--- src/rtl/muldiv_sequencer_if.sv ---
// Request/result handshake and ALU drive bundle for the iterative mul/div sequencer.
interface muldiv_sequencer_if;
  logic        req_i;
  logic [1:0]  op_i;
  logic [63:0] opa_i;
  logic [63:0] opb_i;
  logic        abort_i;
  logic        ack_i;
  logic        busy_o;
  logic        valid_o;
  logic [63:0] result_o;
  logic [63:0] alu_inA_o;
  logic [63:0] alu_inB_o;
  logic        alu_cflag_o;
  logic        alu_sum_en_o;
  logic        alu_invB_en_o;
  logic        alu_and_en_o;
  logic        alu_xor_en_o;
  logic        alu_lsh_en_o;
  logic        alu_rsh_en_o;
  logic [63:0] alu_out_i;
  logic        alu_cflag_i;

  // Execute stage and shared ALU side.
  modport master (
    output req_i, op_i, opa_i, opb_i, abort_i, ack_i, alu_out_i, alu_cflag_i,
    input  busy_o, valid_o, result_o, alu_inA_o, alu_inB_o, alu_cflag_o, alu_sum_en_o,
           alu_invB_en_o, alu_and_en_o, alu_xor_en_o, alu_lsh_en_o, alu_rsh_en_o
  );

  // Sequencer side.
  modport slave (
    input  req_i, op_i, opa_i, opb_i, abort_i, ack_i, alu_out_i, alu_cflag_i,
    output busy_o, valid_o, result_o, alu_inA_o, alu_inB_o, alu_cflag_o, alu_sum_en_o,
           alu_invB_en_o, alu_and_en_o, alu_xor_en_o, alu_lsh_en_o, alu_rsh_en_o
  );
endinterface

--- src/rtl/muldiv_sequencer.sv ---
// Iterative 64-bit unsigned multiply/divide controller borrowing the core's shared ALU.
// One bit per cycle for 64 cycles: shift-and-add multiply, restoring divide.
module muldiv_sequencer (
  input logic               clk_i,
  input logic               reset_i,
  muldiv_sequencer_if.slave bus
);

  localparam logic [1:0] StIdle = 2'd0;
  localparam logic [1:0] StRun  = 2'd1;
  localparam logic [1:0] StDone = 2'd2;

  localparam logic [1:0] OpDivu = 2'b01;
  localparam logic [1:0] OpRemu = 2'b10;

  logic [1:0]  state_q;
  logic [63:0] acc_q;
  logic [63:0] x_q;
  logic [63:0] y_q;
  logic [5:0]  cnt_q;
  logic [1:0]  op_q;
  logic [63:0] result_q;

  logic        is_div;
  logic        load_div;
  logic [63:0] shifted;
  logic        take;
  logic [63:0] acc_step;
  logic [63:0] x_step;
  logic [63:0] y_step;

  assign is_div   = (op_q == OpDivu) || (op_q == OpRemu);
  assign load_div = (bus.op_i == OpDivu) || (bus.op_i == OpRemu);
  // Partial remainder shifted left with the next dividend bit brought in.
  assign shifted  = {acc_q[62:0], y_q[63]};
  // acc[63] set means the real 65-bit partial remainder exceeds any divisor.
  assign take     = bus.alu_cflag_i | acc_q[63];

  // ALU operand/control drive; everything is zero outside RUN so the core can OR in its own.
  always_comb begin
    bus.alu_inA_o     = '0;
    bus.alu_inB_o     = '0;
    bus.alu_cflag_o   = 1'b0;
    bus.alu_sum_en_o  = 1'b0;
    bus.alu_invB_en_o = 1'b0;
    if (state_q == StRun) begin
      bus.alu_inB_o    = x_q;
      bus.alu_sum_en_o = 1'b1;
      if (is_div) begin
        bus.alu_inA_o     = shifted;
        bus.alu_invB_en_o = 1'b1;
        bus.alu_cflag_o   = 1'b1;
      end else begin
        bus.alu_inA_o = acc_q;
      end
    end
  end

  assign bus.alu_and_en_o = 1'b0;
  assign bus.alu_xor_en_o = 1'b0;
  assign bus.alu_lsh_en_o = 1'b0;
  assign bus.alu_rsh_en_o = 1'b0;

  // Next values of the datapath registers for one multiply or divide step.
  always_comb begin
    if (is_div) begin
      acc_step = take ? bus.alu_out_i : shifted;
      x_step   = x_q;
      y_step   = {y_q[62:0], take};
    end else begin
      acc_step = y_q[0] ? bus.alu_out_i : acc_q;
      x_step   = x_q << 1;
      y_step   = y_q >> 1;
    end
  end

  // Control FSM and datapath registers; abort overrides everything, ack beats req.
  always_ff @(posedge clk_i or posedge reset_i) begin
    if (reset_i) begin
      state_q  <= StIdle;
      acc_q    <= '0;
      x_q      <= '0;
      y_q      <= '0;
      cnt_q    <= '0;
      op_q     <= '0;
      result_q <= '0;
    end else if (bus.abort_i) begin
      state_q <= StIdle;
    end else begin
      case (state_q)
        StIdle: begin
          if (bus.req_i) begin
            acc_q   <= '0;
            x_q     <= load_div ? bus.opb_i : bus.opa_i;
            y_q     <= load_div ? bus.opa_i : bus.opb_i;
            cnt_q   <= 6'd63;
            op_q    <= bus.op_i;
            state_q <= StRun;
          end
        end
        StRun: begin
          acc_q <= acc_step;
          x_q   <= x_step;
          y_q   <= y_step;
          if (cnt_q == 6'd0) begin
            state_q  <= StDone;
            result_q <= (op_q == OpDivu) ? y_step : acc_step;
          end else begin
            cnt_q <= cnt_q - 6'd1;
          end
        end
        StDone: begin
          if (bus.ack_i) state_q <= StIdle;
        end
        default: state_q <= StIdle;
      endcase
    end
  end

  assign bus.busy_o   = (state_q != StIdle);
  assign bus.valid_o  = (state_q == StDone);
  assign bus.result_o = result_q;

endmodule

--- src/flat_wrapper.sv ---
// flat-port wrapper written by rule: the top's interface ports become plain ports
module muldiv_sequencer_flat 
  (clk_i, reset_i, bus_req_i, bus_op_i, bus_opa_i, bus_opb_i, bus_abort_i, bus_ack_i, bus_alu_out_i, bus_alu_cflag_i, bus_busy_o, bus_valid_o, bus_result_o, bus_alu_inA_o, bus_alu_inB_o, bus_alu_cflag_o, bus_alu_sum_en_o, bus_alu_invB_en_o, bus_alu_and_en_o, bus_alu_xor_en_o, bus_alu_lsh_en_o, bus_alu_rsh_en_o);
  muldiv_sequencer_if bus_i ();
  input logic clk_i;
  input logic reset_i;
  input wire logic [$bits(bus_i.req_i)-1:0] bus_req_i;
  input wire logic [$bits(bus_i.op_i)-1:0] bus_op_i;
  input wire logic [$bits(bus_i.opa_i)-1:0] bus_opa_i;
  input wire logic [$bits(bus_i.opb_i)-1:0] bus_opb_i;
  input wire logic [$bits(bus_i.abort_i)-1:0] bus_abort_i;
  input wire logic [$bits(bus_i.ack_i)-1:0] bus_ack_i;
  input wire logic [$bits(bus_i.alu_out_i)-1:0] bus_alu_out_i;
  input wire logic [$bits(bus_i.alu_cflag_i)-1:0] bus_alu_cflag_i;
  output wire logic [$bits(bus_i.busy_o)-1:0] bus_busy_o;
  output wire logic [$bits(bus_i.valid_o)-1:0] bus_valid_o;
  output wire logic [$bits(bus_i.result_o)-1:0] bus_result_o;
  output wire logic [$bits(bus_i.alu_inA_o)-1:0] bus_alu_inA_o;
  output wire logic [$bits(bus_i.alu_inB_o)-1:0] bus_alu_inB_o;
  output wire logic [$bits(bus_i.alu_cflag_o)-1:0] bus_alu_cflag_o;
  output wire logic [$bits(bus_i.alu_sum_en_o)-1:0] bus_alu_sum_en_o;
  output wire logic [$bits(bus_i.alu_invB_en_o)-1:0] bus_alu_invB_en_o;
  output wire logic [$bits(bus_i.alu_and_en_o)-1:0] bus_alu_and_en_o;
  output wire logic [$bits(bus_i.alu_xor_en_o)-1:0] bus_alu_xor_en_o;
  output wire logic [$bits(bus_i.alu_lsh_en_o)-1:0] bus_alu_lsh_en_o;
  output wire logic [$bits(bus_i.alu_rsh_en_o)-1:0] bus_alu_rsh_en_o;
  assign bus_i.req_i = bus_req_i;
  assign bus_i.op_i = bus_op_i;
  assign bus_i.opa_i = bus_opa_i;
  assign bus_i.opb_i = bus_opb_i;
  assign bus_i.abort_i = bus_abort_i;
  assign bus_i.ack_i = bus_ack_i;
  assign bus_i.alu_out_i = bus_alu_out_i;
  assign bus_i.alu_cflag_i = bus_alu_cflag_i;
  assign bus_busy_o = bus_i.busy_o;
  assign bus_valid_o = bus_i.valid_o;
  assign bus_result_o = bus_i.result_o;
  assign bus_alu_inA_o = bus_i.alu_inA_o;
  assign bus_alu_inB_o = bus_i.alu_inB_o;
  assign bus_alu_cflag_o = bus_i.alu_cflag_o;
  assign bus_alu_sum_en_o = bus_i.alu_sum_en_o;
  assign bus_alu_invB_en_o = bus_i.alu_invB_en_o;
  assign bus_alu_and_en_o = bus_i.alu_and_en_o;
  assign bus_alu_xor_en_o = bus_i.alu_xor_en_o;
  assign bus_alu_lsh_en_o = bus_i.alu_lsh_en_o;
  assign bus_alu_rsh_en_o = bus_i.alu_rsh_en_o;
  muldiv_sequencer u_core (.clk_i(clk_i), .reset_i(reset_i), .bus(bus_i));
endmodule
--- config.mk ---
export PLATFORM = ihp-sg13g2
export DESIGN_NAME = muldiv_sequencer_flat
export DESIGN_NICKNAME = d
export VERILOG_FILES = /design/src/rtl/muldiv_sequencer_if.sv /design/src/rtl/muldiv_sequencer.sv /design/src/flat_wrapper.sv
export SDC_FILE = /design/constraint.sdc
export NUM_CORES = 1
export LEC_CHECK = 0
export BUFFER_PORTS_ARGS = -buffer_cell sg13g2_buf_1
export CAP_MARGIN = 20
export CORE_MARGIN = 20
export CORE_UTILIZATION = 57
export CTS_CLUSTER_SIZE = 4
export DETAILED_ROUTE_END_ITERATION = 16
export HOLD_SLACK_MARGIN = 0.08
export MAX_ROUTING_LAYER = Metal4
export PLACE_DENSITY = 0.92
export SETUP_SLACK_MARGIN = 0.5
export SLEW_MARGIN = 10
export SYNTH_ARGS = -nofsm -noshare
export SYNTH_HDL_FRONTEND = slang
export SYNTH_SLANG_ARGS = --single-unit
--- constraint.sdc ---
create_clock -name clk_i -period 10.4 [get_ports clk_i]
set_clock_uncertainty 0.15 [all_clocks]
set_input_delay 2.08 -clock clk_i [delete_from_list [all_inputs] [get_ports clk_i]]
set_output_delay 2.08 -clock clk_i [all_outputs]
set_load 0.1 [all_outputs]
--- ihp-sg13g2_excerpts/config.mk ---
# Excerpt of ihp-sg13g2/config.mk
# A value set with ?= is a default, which the design's own settings replace.
export DONT_USE_CELLS += \
sg13g2_lgcp_1 \
sg13g2_sighold \
sg13g2_slgcp_1 \
sg13g2_dfrbp_2
export IO_PLACER_V ?= Metal2
export IO_PLACER_H ?= Metal3
export CORE_MARGIN ?= 17.5
export PLACE_DENSITY ?= 0.65
export MIN_ROUTING_LAYER    ?= Metal2
export MAX_ROUTING_LAYER    ?= Metal5
--- ihp-sg13g2_excerpts/tech.lef ---
# Excerpt of ihp-sg13g2/lef/sg13g2_tech.lef
LAYER Metal1
  TYPE ROUTING ;
  DIRECTION HORIZONTAL ;
  PITCH 0.42 ;
  WIDTH 0.16 ;
END Metal1
LAYER Metal2
  TYPE ROUTING ;
  DIRECTION VERTICAL ;
  PITCH 0.48 ;
  WIDTH 0.20 ;
END Metal2
LAYER Metal3
  TYPE ROUTING ;
  DIRECTION HORIZONTAL ;
  PITCH 0.42 ;
  WIDTH 0.20 ;
END Metal3
LAYER Metal4
  TYPE ROUTING ;
  DIRECTION VERTICAL ;
  PITCH 0.48 ;
  WIDTH 0.20 ;
END Metal4
LAYER Metal5
  TYPE ROUTING ;
  DIRECTION HORIZONTAL ;
  PITCH 0.42 ;
  WIDTH 0.20 ;
END Metal5
# Excerpt of ihp-sg13g2/lef/sg13g2_stdcell.lef
SITE CoreSite
  CLASS CORE ;
  SIZE 0.48 BY 3.78 ;
END CoreSite
--- ihp-sg13g2_excerpts/setRC.tcl ---
# Excerpt of ihp-sg13g2/setRC.tcl
# kohm/um and pF/um, for estimates until the routed wires are extracted.
set_layer_rc -layer Metal2 -resistance 2.53519E-03 -capacitance 1.69121E-04
set_layer_rc -layer Metal3 -resistance 1.54329E-03 -capacitance 1.82832E-04
set_layer_rc -layer Metal4 -resistance 6.31424E-04 -capacitance 1.66454E-04
set_layer_rc -layer Metal5 -resistance 6.84051E-04 -capacitance 8.57431E-05
set_wire_rc -signal -resistance 2.07259E-03 -capacitance 1.73072E-04
set_wire_rc -clock -resistance 2.48603E-03 -capacitance 1.44812E-04
--- ihp-sg13g2_excerpts/cells.lib ---
/* Excerpt of the cell library that the flow read, with its values unchanged. It holds, for a
   selection of cell families, the type with the most total area after synthesis of run 1. It also
   covers part of the worst setup path after synthesis of run 1. Some of that path's arcs have their
   delay table, in full. Of an arc's conditions, only those that set its delay on the path are kept.
   The other tables are samples, cut to their first index points. Everything else is left out. */
/* ihp-sg13g2/lib/sg13g2_stdcell_typ_1p20V_25C.lib */
library (sg13g2_stdcell_typ_1p20V_25C) {
  delay_model : table_lookup;
  capacitive_load_unit (1,pf);
  leakage_power_unit : "1pW";
  time_unit : "1ns";
  voltage_unit : "1V";
  input_threshold_pct_fall : 50;
  input_threshold_pct_rise : 50;
  nom_temperature : 25;
  nom_voltage : 1.2;
  output_threshold_pct_fall : 50;
  output_threshold_pct_rise : 50;
  slew_lower_threshold_pct_fall : 20;
  slew_lower_threshold_pct_rise : 20;
  slew_upper_threshold_pct_fall : 80;
  slew_upper_threshold_pct_rise : 80;
  operating_conditions (sg13g2_stdcell_typ_1p20V_25C) {
    process : 1;
    temperature : 25;
    voltage : 1.2;
  }
  power_lut_template (POWER_7x7ds1) {
    variable_1 : input_transition_time;
    variable_2 : total_output_net_capacitance;
  }
  lu_table_template (TIMING_DELAY_7x7ds1) {
    variable_1 : input_net_transition;
    variable_2 : total_output_net_capacitance;
  }
  power_lut_template (passive_POWER_7x1ds1) {
    variable_1 : input_transition_time;
  }
  cell (sg13g2_buf_1) {
    area : 7.2576;
    cell_leakage_power : 110.317;
    pin (X) {
      direction : "output";
      function : "A";
      max_capacitance : 0.3;
    }
    pin (A) {
      direction : "input";
      capacitance : 0.00226339;
    }
  }
  cell (sg13g2_buf_2) {
    area : 9.072;
    pin (X) {
      direction : "output";
      function : "A";
      max_capacitance : 0.6;
      timing () {
        related_pin : "A";
        timing_sense : positive_unate;
        timing_type : combinational;
        cell_fall (TIMING_DELAY_7x7ds1) {
          index_1 ("0.0186, 0.0966, 0.174, 0.3294, 0.6408, 1.263, 2.5074");
          index_2 ("0.001, 0.0468, 0.078, 0.1296, 0.216, 0.36, 0.6");
          values ( \
            "0.0610477, 0.122568, 0.157706, 0.215185, 0.311077, 0.470558, 0.736255", \
            "0.0973287, 0.160149, 0.195372, 0.252816, 0.348678, 0.508213, 0.773823", \
            "0.121182, 0.185907, 0.221283, 0.278717, 0.374545, 0.533945, 0.799671", \
            "0.154834, 0.224317, 0.259635, 0.317004, 0.4127, 0.572011, 0.837483", \
            "0.200369, 0.278554, 0.314848, 0.371552, 0.466412, 0.625818, 0.890958", \
            "0.25536, 0.348347, 0.386094, 0.442896, 0.537948, 0.696205, 0.961124", \
            "0.323575, 0.436744, 0.478766, 0.539276, 0.635419, 0.794093, 1.05872" \
          );
        }
      }
    }
    pin (A) {
      direction : "input";
      capacitance : 0.00261926;
    }
  }
  cell (sg13g2_dfrbpq_1) {
    area : 48.9888;
    cell_leakage_power : 510.516;
    pin (Q) {
      direction : "output";
      function : "IQ";
      max_capacitance : 0.3;
    }
    pin (CLK) {
      direction : "input";
      capacitance : 0.00276968;
      internal_power () {
        rise_power (passive_POWER_7x1ds1) {
          index_1 ("0.0186, 0.0966");
          values ( \
            "0.0110468, 0.0106605" \
          );
        }
      }
    }
    pin (D) {
      direction : "input";
      capacitance : 0.00141962;
    }
    pin (RESET_B) {
      direction : "input";
      capacitance : 0.00508666;
    }
    ff (IQ,IQN) {
      clear : "RESET_B'";
      clocked_on : "CLK";
      next_state : "D";
    }
  }
  cell (sg13g2_mux2_1) {
    area : 18.144;
    cell_leakage_power : 246.339;
    pin (X) {
      direction : "output";
      function : "(!S*A0)+(S*A1)";
      max_capacitance : 0.3;
      internal_power () {
        related_pin : "S";
        rise_power (POWER_7x7ds1) {
          index_1 ("0.0186, 0.0966");
          index_2 ("0.001, 0.0234");
          values ( \
            "0.00907677, 0.00945737", \
            "0.00898543, 0.00934673" \
          );
        }
      }
    }
    pin (A0) {
      direction : "input";
      capacitance : 0.00278055;
    }
    pin (A1) {
      direction : "input";
      capacitance : 0.00288461;
    }
    pin (S) {
      direction : "input";
      capacitance : 0.00505031;
    }
  }
  cell (sg13g2_nand2_1) {
    area : 7.2576;
    cell_leakage_power : 81.2456;
    pin (Y) {
      direction : "output";
      function : "!(A*B)";
      max_capacitance : 0.3;
    }
    pin (A) {
      direction : "input";
      capacitance : 0.00288593;
    }
    pin (B) {
      direction : "input";
      capacitance : 0.00297812;
    }
  }
  cell (sg13g2_o21ai_1) {
    area : 9.072;
    cell_leakage_power : 126.64;
    pin (Y) {
      direction : "output";
      function : "!((A1+A2)*B1)";
      max_capacitance : 0.3;
    }
    pin (A1) {
      direction : "input";
      capacitance : 0.00337155;
    }
    pin (A2) {
      direction : "input";
      capacitance : 0.0033406;
    }
    pin (B1) {
      direction : "input";
      capacitance : 0.00320963;
    }
  }
  cell (sg13g2_xnor2_1) {
    area : 14.5152;
    pin (Y) {
      direction : "output";
      function : "!(A^B)";
      max_capacitance : 0.3;
      timing () {
        related_pin : "A";
        timing_sense : positive_unate;
        timing_type : combinational;
        when : "B";
        cell_fall (TIMING_DELAY_7x7ds1) {
          index_1 ("0.0186, 0.0966, 0.174, 0.3294, 0.6408, 1.263, 2.5074");
          index_2 ("0.001, 0.0234, 0.039, 0.0648, 0.108, 0.18, 0.3");
          values ( \
            "0.071193, 0.16795, 0.232227, 0.338121, 0.51493, 0.809684, 1.30039", \
            "0.106734, 0.203694, 0.26812, 0.374088, 0.551458, 0.84564, 1.33683", \
            "0.130174, 0.227612, 0.291968, 0.397946, 0.575111, 0.869976, 1.36067", \
            "0.163839, 0.262362, 0.326809, 0.43271, 0.609731, 0.904456, 1.39557", \
            "0.210486, 0.31224, 0.376005, 0.482153, 0.658833, 0.953468, 1.44452", \
            "0.269102, 0.378545, 0.442499, 0.54727, 0.723865, 1.01858, 1.50942", \
            "0.341313, 0.465667, 0.529794, 0.635591, 0.811128, 1.10565, 1.59615" \
          );
        }
      }
    }
    pin (A) {
      direction : "input";
      capacitance : 0.00562179;
    }
    pin (B) {
      direction : "input";
      capacitance : 0.00508831;
    }
  }
}
-- The excerpt's cells in the synthesized netlist of run 1
- cells by type (cell ; number ; area of all instances (um2)):
    dfrbpq_1 ; 266 ; 13031.0
    mux2_1 ; 257 ; 4663.0
    o21ai_1 ; 300 ; 2721.6
    nand2_1 ; 243 ; 1763.6
    buf_1 ; 132 ; 958.0
    buf_2 ; 73 ; 662.3
    xnor2_1 ; 2 ; 29.0
    other types (26) ; 896 ; 9060.5
    all cells ; 2169 ; 32889.0

-- Slew, load and delay along the worst setup path after synthesis of run 1
No wires, ideal clock.
- path type: reg2out
- clock arrival at the launching flip-flop: 0.0000 ns
- arc by arc (cell ; timing arc ; transitions ; input transition (ns) ; output load (pF) ; arc delay (ns)):
    dfrbpq_1 ; CLK to Q ; rise to fall ; 0.0000 ; 0.0084 ; 0.1635
    buf_8 ; A to X ; fall to fall ; 0.0358 ; 0.0214 ; 0.0784
    xnor2_1 ; A to Y ; fall to fall ; 0.0242 ; 0.0110 ; 0.1169
    buf_2 ; A to X ; fall to fall ; 0.0839 ; 0.0284 ; 0.1289
    buf_8 ; A to X ; fall to fall ; 0.0566 ; 0.0454 ; 0.0969
    nor2_1 ; B to Y ; fall to rise ; 0.0335 ; 0.1054 ; 0.6464
    buf_1 ; A to X ; rise to rise ; 0.8655 ; 0.1000 ; 0.4848
- arrival time: 1.7158 ns
- required time: 8.1700 ns
- setup slack: 6.4542 ns

==> metrics.txt, run 1 <==
status finished, violations left; violated checks fanout limit; Pre-antenna DRT Iters 5; vias in the first global route around 18,000; antenna-violating nets left 0; setup TNS 0 ns; Hold Buf Count CTS 0; die width approximately 280 um; crit end category output pin; Final period util roughly 47%; pre-CTS WS ~6.0 ns; fill count between 2,000 and 2,500; post-CTS resize count 0; io pins 401; CTS tree built; # diodes 0; Metal4 wire len 9172 um; Ys Warns 1; Starting Density between 50 and 60%; share of cells above drive strength 1 around 3.8%; grt ovf 0; mapped cell area between 30,000 and 40,000 um^2; Post-CTS Setup Repair Bufs 0; Post-DP HPWL ~70,000 um; Sink Count about 270; Clock Path Buffers 3; Routed WL per cell 33.56 um; final hold vios 0; RSZ-0062 raised after global routing false; Area Overhead vs Synth 19.73%; Startpoint Class flip-flop; vias per cell a little under 7; launching element of the worst setup path u_core.op_q[1]; initial antenna violation count 0; cell count of the worst reg-to-reg path 11; Min Hold Slack approximately 0.16 ns; Peak VDD IR 13,300 uV; Core Box Area 56,250 um^2; Static Leakage approximately 1400 nW; Syn Inst Count 2,169; relative slew slack between 70% and 80%; worst setup margin about 5.5 ns; Total Nets Final 2,892; Critical Path Sink bus_alu_inA_o[20]; Setup violations, final 0; Die Area 78,520 um^2; root buffer cell buf_8; reg-to-reg startpoint u_core.state_q[0]; RePlAce Congestion about 0.74; Fmax slightly above 0.2 GHz; wire length on Metal3 between 30,000 and 40,000 um; Routed Wire Length 90,750 um; I/O Buffers about 400; Synth Register Bits 266; R2R setup slack 7.77 ns; critical path type flip-flop to output pin; first-pass GRT wire length about 130,000 um; largest net degree at the start of global routing 17; CP required 8.17 ns; fin crit period roughly 4.9 ns; worst-path fanout max 8; RR Endpoint u_core.y_q[27]; Rows 62; ys flop type dfrbpq_1; Worst-Skew Late Latency 0.40 ns; sequential area share after synthesis around two fifths; Tightest Pin Transition roughly 0.54 ns; gr usage total 20.34%; top area cells in the synthesized netlist dfrbpq_1, mux2_1, o21ai_1; drc violations 0; Hold Crit Class flip-flop to flip-flop; max-fanout violation count 1; TritonCTS buffer count 84; Unique masters post-synth 33; Avg Cell Area, Syn around 15 um^2; Die Y between 200 and 300 um; drt initial violations between 1,000 and 1,500; CP Data Arrival Time roughly 2.7 ns; post-synth top area share 39.62%; PwrDens between 100 and 150 nW/um^2; htree depth 4; Yosys top cell by area dfrbpq_1; CTS clock-pin slew for the worst setup and hold paths ~0.020 ns; Tap Count 0; Max-Cap Viols 0; Metal2 WL roughly 42,000 um; Slew Viols, Final 0; via count between 15,000 and 20,000
## cell type report
cell class                 instances  area [um^2]  share of cell area (%)
clock buffer                      97         4378                   11.12
clock inverter                     1        7.258                 0.01843
inverter                         146        796.5                   2.023
multi-input combinational       1495        16090                   40.87
sequential                       266        13030                   33.09
tie                                4        29.03                 0.07372
timing repair buffer             695         5044                   12.81
## per-layer routing
layer | vias to the layer above | GRT usage [%] | part of all wire, %
Metal2 | 8593 | 35.74 | 46
Metal1 | 8671 | - | -
Metal3 | 1259 | 22.58 | 44
Metal5 | - | - | 0
Metal4 | 0 | 2.133 | 10
## layout by cell type, fill, tap and decap left out
cell      count
buf_1       695
o21ai_1     300
dfrbpq_1    266
mux2_1      257
nand2_1     243
nand3_1     161
inv_1       145
buf_16       96
nor2_1       91
and2_1       70
a21oi_1      68
nand2b_1     67
a22oi_1      64
nand3b_1     53
and4_1       52
a21o_1       24
a221oi_1     13
nor3_1       12
or2_1         4
nor2b_1       4
tielo         4
or4_1         3
inv_2         2
xnor2_1       2
nor4_1        2
xor2_1        1
nor2_2        1
or3_1         1
nor4_2        1
nand2_2       1
buf_8         1
## per-stage QoR
| step | total power [mW] | instances | utilization (%) | area, um^2 |
|---|---|---|---|---|
| 2_1_floorplan | 2.550 | 2172 | - | 32910 |
| 3_3_place_gp | 2.694 | 2606 | 62.22 | 34990 |
| 3_5_place_dp | 2.737 | 2606 | 62.22 | 34990 |
| 4_1_cts | 4.557 | 2704 | 70.01 | 39380 |
| 5_1_grt | 4.714 | 2704 | 70.01 | 39380 |
| 6_report | 4.581 | 2704 | 70.01 | 39380 |
## registers in the layout, indices dropped and copies added, names as in the netlist
signal,cells
u_core.acc_q,64
u_core.bus.result_o,64
u_core.cnt_q,6
u_core.op_q,2
u_core.state_q,2
u_core.x_q,64
u_core.y_q,64
## critical path, cell delays in order, from the launching register on
cell and delay (ns):
dfrbpq_1 0.25, xor2_1 0.29, buf_1 0.25, buf_1 0.20, buf_1 0.18, buf_1 0.17, buf_1 0.19, buf_1 0.20
nand2_1 0.09, a21oi_1 0.09, buf_1 0.36
## Yosys cell counts (2+ instances only)
cell type,number
a21o_1,24
a21oi_1,68
a221oi_1,13
a22oi_1,64
and2_1,70
and4_1,52
buf_1,132
buf_16,11
buf_2,73
buf_4,24
buf_8,21
dfrbpq_1,266
inv_1,145
mux2_1,257
nand2_1,243
nand2b_1,67
nand3_1,161
nand3b_1,53
nor2_1,91
nor2b_1,4
nor3_1,12
nor4_1,2
o21ai_1,300
or2_1,4
or4_1,3
xnor2_1,2
## worst min path at each step
stage                         from        endpoint  cells after the start  slack, ns
floorplan           u_core.x_q[63]  u_core.x_q[63]                      2       0.12
global placement    u_core.x_q[63]  u_core.x_q[63]                      2       0.13
detailed placement  u_core.x_q[63]  u_core.x_q[63]                      2       0.14
CTS                 u_core.x_q[33]  u_core.x_q[33]                      2       0.15
global route        u_core.x_q[43]  u_core.x_q[43]                      2       0.17
finish              u_core.x_q[19]  u_core.x_q[19]                      2       0.16
## power breakdown
group / switching [mW] / total [mW] / internal (mW)
Clock: 0.467 / 1.81 / 1.34
Sequential: 0.133 / 1.73 / 1.60
Combinational: 0.683 / 1.04 / 0.355
## kinds of logic after synthesis
family	synth area share, %
AOI/OAI and AO/OA	13.76
xor gates and xnor gates	0.1324
buffers and inverters	11.43
DFF	39.62
muxes	14.18
other	0.02207
and+or+nand+nor	20.85
Power figures use the tool's default switching activity.
==> inputs of run 2 (changes only) <==
==> constraint.sdc (replaced) <==
create_clock -name clk_i -period 4.7 [get_ports clk_i]
set_clock_uncertainty 0.15 [all_clocks]
set_input_delay 0.94 -clock clk_i [delete_from_list [all_inputs] [get_ports clk_i]]
set_output_delay 0.94 -clock clk_i [all_outputs]
set_load 0.1 [all_outputs]
==> run 2 against run 1 <==
Net effect:
- the flow still finishes with violations (fanout limit)
- sequential power is 120% higher
- register-to-register slack worse by 5.9 ns
- setup slack worse by 4.3 ns
- critical path depth is 1 lower
- final cell count is 0.26% higher
- sequential cell count stayed put
- first-iteration DRC count is 1.5% higher
- highest routed layer unchanged
==> metrics.txt, run 2 (synthesis results as in run 1) <==
Final period util 75.27%; share of cells above drive strength 1 under 10%; Post-CTS Setup Repair Bufs 0; root buffer cell buf_8; largest net degree at the start of global routing 17; via count roughly 18,000; slowest cell delay on critical path 0.37 ns; Routed Wire Length roughly 90,000 um; final hold vios 0; Sink Count roughly 270; drt initial violations roughly 1,500; grt ovf 0; CP Data Arrival Time approximately 2.5 ns; CTS clock-pin slew for the worst setup and hold paths roughly 0.02 ns; antenna-violating nets left 0; Clock Path Buffers 3; Rows a little over 60; Die Y approximately 280 um; placed inst area 35,050 um^2; Setup violations, final 0; I/O Buffers 396; initial antenna violation count 0; Peak VDD IR between 7000 and 8000 uV; Core Box Area between 50,000 and 60,000 um^2; setup TNS 0 ns; first-pass GRT wire length 133,900 um; Pre-antenna DRT Iters 5; status finished, violations left; Die Area 78,520 um^2; drc violations 0; gr usage total roughly a fifth; crit path buf inv count 6; fin crit period 3.538 ns; die width 280.2 um; crit end category output pin; violated checks fanout limit; post-CTS resize count 0; # diodes 0; Hold Crit Class flip-flop to flip-flop; Hold Buf Count CTS 0; critical path type flip-flop to output pin; RSZ-0062 raised after global routing false; io pins approximately 400; Area Overhead vs Synth 19.89%; htree depth 4; Worst path slowest cell buf_1; Static Leakage ~1400 nW; vias in the first global route 18,167; Tap Count 0; Slew Viols, Final 0; TritonCTS buffer count 84; Routed WL per cell 33.39 um; relative slew slack a little under three quarters; crit-path cells xnor2_1 -> buf_1 -> buf_1 -> buf_1 -> buf_1 -> buf_1 -> nand2_1 -> a21oi_1 -> buf_1; cell area after layout 39,430 um^2; Starting Density around three fifths; Tightest Pin Transition 0.7066 ns; CP required between 3 and 4 ns; Fmax 0.2827 GHz; RePlAce Congestion 0.7126; Worst-Skew Late Latency between 0.3 and 0.4 ns; Startpoint Class flip-flop; Max-Cap Viols 0; Post-DP HPWL about 70,000 um; vias per cell between 6 and 7; Total Nets Final 2,899; most frequent cells in the layout buf_1, o21ai_1, dfrbpq_1, mux2_1, nand2_1; worst-path fanout max 8; most common cell after layout, fill and taps aside buf_1; PwrDens approximately 260 nW/um^2; Crit path top cell by count buf_1; kind of cell adding the most delay to the critical path buffers and inverters; CTS tree built; max-fanout violation count 1
run 2: changes by cell type in the layout (fill, tap and decap cells not counted):
cell	change
buf_2	+1
inv_2	+1
inv_1	-1
buf_1	+6
run 2: worst paths after layout:
path	startpoint	to	slack [ns]	cells past startpoint
max	u_core.op_q[1]	bus_alu_inA_o[49]	1.16	9
min	u_core.x_q[35]	u_core.x_q[35]	0.15	2
max reg2reg	u_core.state_q[1]	u_core.x_q[45]	1.89	11
min reg2reg	u_core.x_q[35]	u_core.x_q[35]	0.15	2
max in group asynchronous	reset_i	u_core.x_q[17]	2.50	7
min in group asynchronous	reset_i	u_core.acc_q[37]	0.69	2
run 2: metal layers:
layer	up-vias	global-route usage [%]	wire [um]
Metal3	1088	23.00	40540
Metal2	8642	34.79	41730
Metal5	-	-	0
Metal1	8709	-	-
Metal4	0	2.243	8259
run 2: final cells by class:
cell class,instances,area [um^2]
clock buffer,97,4378
clock inverter,1,7.258
fill,2390,16810
inverter,146,798.3
multi-input combinational,1495,16090
sequential,266,13030
tie,4,29.03
timing repair buffer,702,5097
run 2: where the power goes:
group	switching [mW]	internal [mW]	total, mW
logic	1.51	0.790	2.30
clock network	1.02	2.97	3.99
registers	0.294	3.54	3.84
total	2.83	7.30	10.1
run 2: stage by stage:
step / hold slack, ns / worst slack, ns / utilization (%) / total power, mW / std cells
floorplan: 0.1163 / 1.130 / - / 5.615 / 2172
global placement: 0.1388 / 1.743 / 62.31 / 5.952 / 2613
detailed placement: 0.1448 / 1.635 / 62.31 / 6.053 / 2613
CTS: 0.1514 / 1.205 / 70.11 / 10.07 / 2711
global route: 0.1675 / 1.004 / 70.11 / 10.42 / 2711
finish: 0.1511 / 1.162 / 70.11 / 10.13 / 2711
run 2: tightest hold or removal path: cells and delay by family (launching register included):
family             cells  cell delay (ns)
DFF                    1             0.18
AOI/OAI and AO/OA      1             0.04
and+or+nand+nor        1             0.04
==> inputs of run 3 (changes only) <==
--- a/config.mk
+++ b/config.mk
@@ -8,12 +8,12 @@
 export BUFFER_PORTS_ARGS = -buffer_cell sg13g2_buf_1
 export CAP_MARGIN = 20
 export CORE_MARGIN = 20
-export CORE_UTILIZATION = 57
+export CORE_UTILIZATION = 52
 export CTS_CLUSTER_SIZE = 4
 export DETAILED_ROUTE_END_ITERATION = 16
 export HOLD_SLACK_MARGIN = 0.08
 export MAX_ROUTING_LAYER = Metal4
-export PLACE_DENSITY = 0.92
+export PLACE_DENSITY = 0.88
 export SETUP_SLACK_MARGIN = 0.5
 export SLEW_MARGIN = 10
 export SYNTH_ARGS = -nofsm -noshare
==> constraint.sdc (replaced) <==
create_clock -name clk_i -period 2.87 [get_ports clk_i]
set_clock_uncertainty 0.15 [all_clocks]
set_input_delay 0.574 -clock clk_i [delete_from_list [all_inputs] [get_ports clk_i]]
set_output_delay 0.574 -clock clk_i [all_outputs]
set_load 0.1 [all_outputs]
==> run 3 against run 2 <==
Net effect:
- global-route usage down 1.1 points
- highest routed layer unchanged
- power up 69%
- hold slack worse by 0.0056 ns
- sequential cell count unchanged
- final area up 5.5%
- largest cell class unchanged
- final cell count up 1.4%
- clock power up 64%
- setup slack worse by 0.69 ns
- wire length up 5.1%
- count of clock-buffer cells in the layout unchanged
- core utilization down 2.6 points
- critical path depth unchanged
- the flow still finishes with violations (fanout limit)
==> metrics.txt, run 3 (synthesis results as in run 1) <==
status finished, violations left; violated checks fanout limit; sw frac between 20 and 30%; Fmax between 0.4 and 0.5 GHz; CTS clock-pin slew for the worst setup and hold paths about 0.020 ns; RSZ-0062 raised after global routing true; Starting Density 53.33%; Clock Path Buffers 3; RR Endpoint u_core.y_q[16]; critical path type flip-flop to output pin; worst setup margin between 0.4 and 0.5 ns; first-pass GRT wire length approximately 140,000 um; htree depth 4; I/O Buffers just under 400; most common cell after layout, fill and taps aside buf_1; Rows 65; Routed WL per cell around 35 um; Core Util, Final 67.47%; clock network power share between 30% and 40%; Tightest Pin Transition 0.5486 ns; reg-to-reg startpoint u_core.op_q[0]; worst hold path startpoint u_core.x_q[63]; Metal2 WL 43,930 um; Final period util 83.38%; Peak VDD IR ~7000 uV; Die Y 291.5 um; PwrDens between 400 and 500 nW/um^2; Startpoint Class flip-flop; Metal4 wire len 9312 um; kind of cell adding the most delay to the critical path buffers and inverters; Tap Count 0; vias per cell 6.879; cell count of the worst reg-to-reg path 10; TritonCTS buffer count 84; Pre-antenna DRT Iters 7; Static Leakage ~1700 nW; Hold Crit Class flip-flop to flip-flop; via count approximately 19,000; drt initial violations between 1,500 and 2,000; antenna-violating nets left 0; Power, Total approximately 17 mW; pre-CTS WS between 0.4 and 0.5 ns; setup TNS 0 ns; Post-DP HPWL about 73,000 um; most frequent cells in the layout buf_1, o21ai_1, dfrbpq_1, mux2_1, nand2_1; crit end category output pin; CP Data Arrival Time around 1.7 ns; final hold vios 0; max-fanout violation count 1; Die Area around 85,000 um^2; CP required roughly 2.2 ns; io pins roughly 400; R2R setup slack 0.72 ns; share of cells above drive strength 1 a little under an eighth; Slew Viols, Final 0; Internal between 10 and 15 mW; root buffer cell buf_8; cell area after layout approximately 42,000 um^2; Worst path slowest cell dfrbpq_2; drc violations 0; placed inst area about 36,000 um^2; Routed Wire Length 95,180 um; largest net degree at the start of global routing 17; Worst-Skew Late Latency 0.40 ns; crit path buf inv count 6; combinational cell fraction of total power approximately a quarter; top sig layer Metal4; Area Overhead vs Synth 26.52%; Critical Path Sink bus_alu_inA_o[49]; slowest cell delay on critical path between 0.2 and 0.25 ns; RePlAce Congestion 0.7375; gr usage total a little under a fifth; die width ~300 um; Setup violations, final 0; initial antenna violation count 0; Psw ~4.8 mW; Sink Count ~270; sequential power share 36.8%; vias in the first global route approximately 18,000; Crit path depth 9; Core Box Area around 60,000 um^2; worst-path fanout max 8; relative slew slack 78.12%; fin crit period 2.393 ns; grt ovf 0; launching element of the worst setup path u_core.op_q[0]; wire length on Metal3 ~42,000 um; crit-path cells xnor2_1 -> buf_8 -> buf_4 -> buf_4 -> buf_8 -> buf_4 -> nand2_1 -> a21oi_2 -> buf_8; Total Nets Final slightly below 3,000; # diodes 0; Max-Cap Viols 0; CTS tree built
## run 3: cell types whose count changed in the layout (fill, tap and decap cells not counted), moves of 2 or more
| cell | previous run | this run |
|---|---|---|
| a21oi_2 | 0 | 20 |
| buf_2 | 1 | 59 |
| buf_4 | 0 | 66 |
| dfrbpq_2 | 0 | 2 |
| buf_8 | 1 | 74 |
| buf_1 | 701 | 542 |
| dfrbpq_1 | 266 | 264 |
| a21oi_1 | 68 | 48 |
## run 3: area by class of cell
cell class                 count  area (um^2)
clock buffer                  97         4378
clock inverter                 1        7.258
timing repair buffer         740         7149
fill                        2668        20070
tie                            4        29.03
sequential                   266        13030
inverter                     146        802.0
multi-input combinational   1495        16220
## run 3: power groups by stage
stage / clock [mW] / combinational [mW] / sequential [mW]
final: 6.56 / 4.26 / 6.30
after floorplan: 0 / 3.09 / 6.08
after global placement: 0 / 3.75 / 6.26
after detailed placement: 0 / 3.88 / 6.29
after global routing: 6.70 / 4.52 / 6.35
after CTS: 6.53 / 4.03 / 6.28
## run 3: worst min path at each step
stage | end | cells past startpoint
6_report | u_core.x_q[63] | 2
5_1_grt | u_core.x_q[63] | 2
2_1_floorplan | u_core.x_q[63] | 2
3_5_place_dp | u_core.x_q[63] | 2
4_1_cts | u_core.x_q[63] | 2
3_3_place_gp | u_core.x_q[63] | 2
## run 3: what timing repair did
action                                  4_1_cts  5_1_grt
setup buffers                                 2        1
hold buffers                                  0        0
gates resized for setup                      91      113
endpoints found under the setup margin       64      100
cloned                                        0        0
pin swaps                                     2        5
## run 3: tightest hold or removal path: cells and delay by family (launching register included)
kind | cells | cell delay (ns)
flops | 1 | 0.18
simple gates | 1 | 0.04
compound gates | 1 | 0.04
## run 3: metal layers
layer	up-vias	GRT usage, %
Metal1	8765	-
Metal2	8865	33.08
Metal3	1279	21.82
Metal4	0	1.980
Metal5	-	-
## run 3: stage by stage
stage	hold slack, ns	instances
finish	0.1455	2749
CTS	0.1444	2748
floorplan	0.1163	2172
detailed placement	0.1390	2648
global route	0.1651	2749
global placement	0.1344	2648
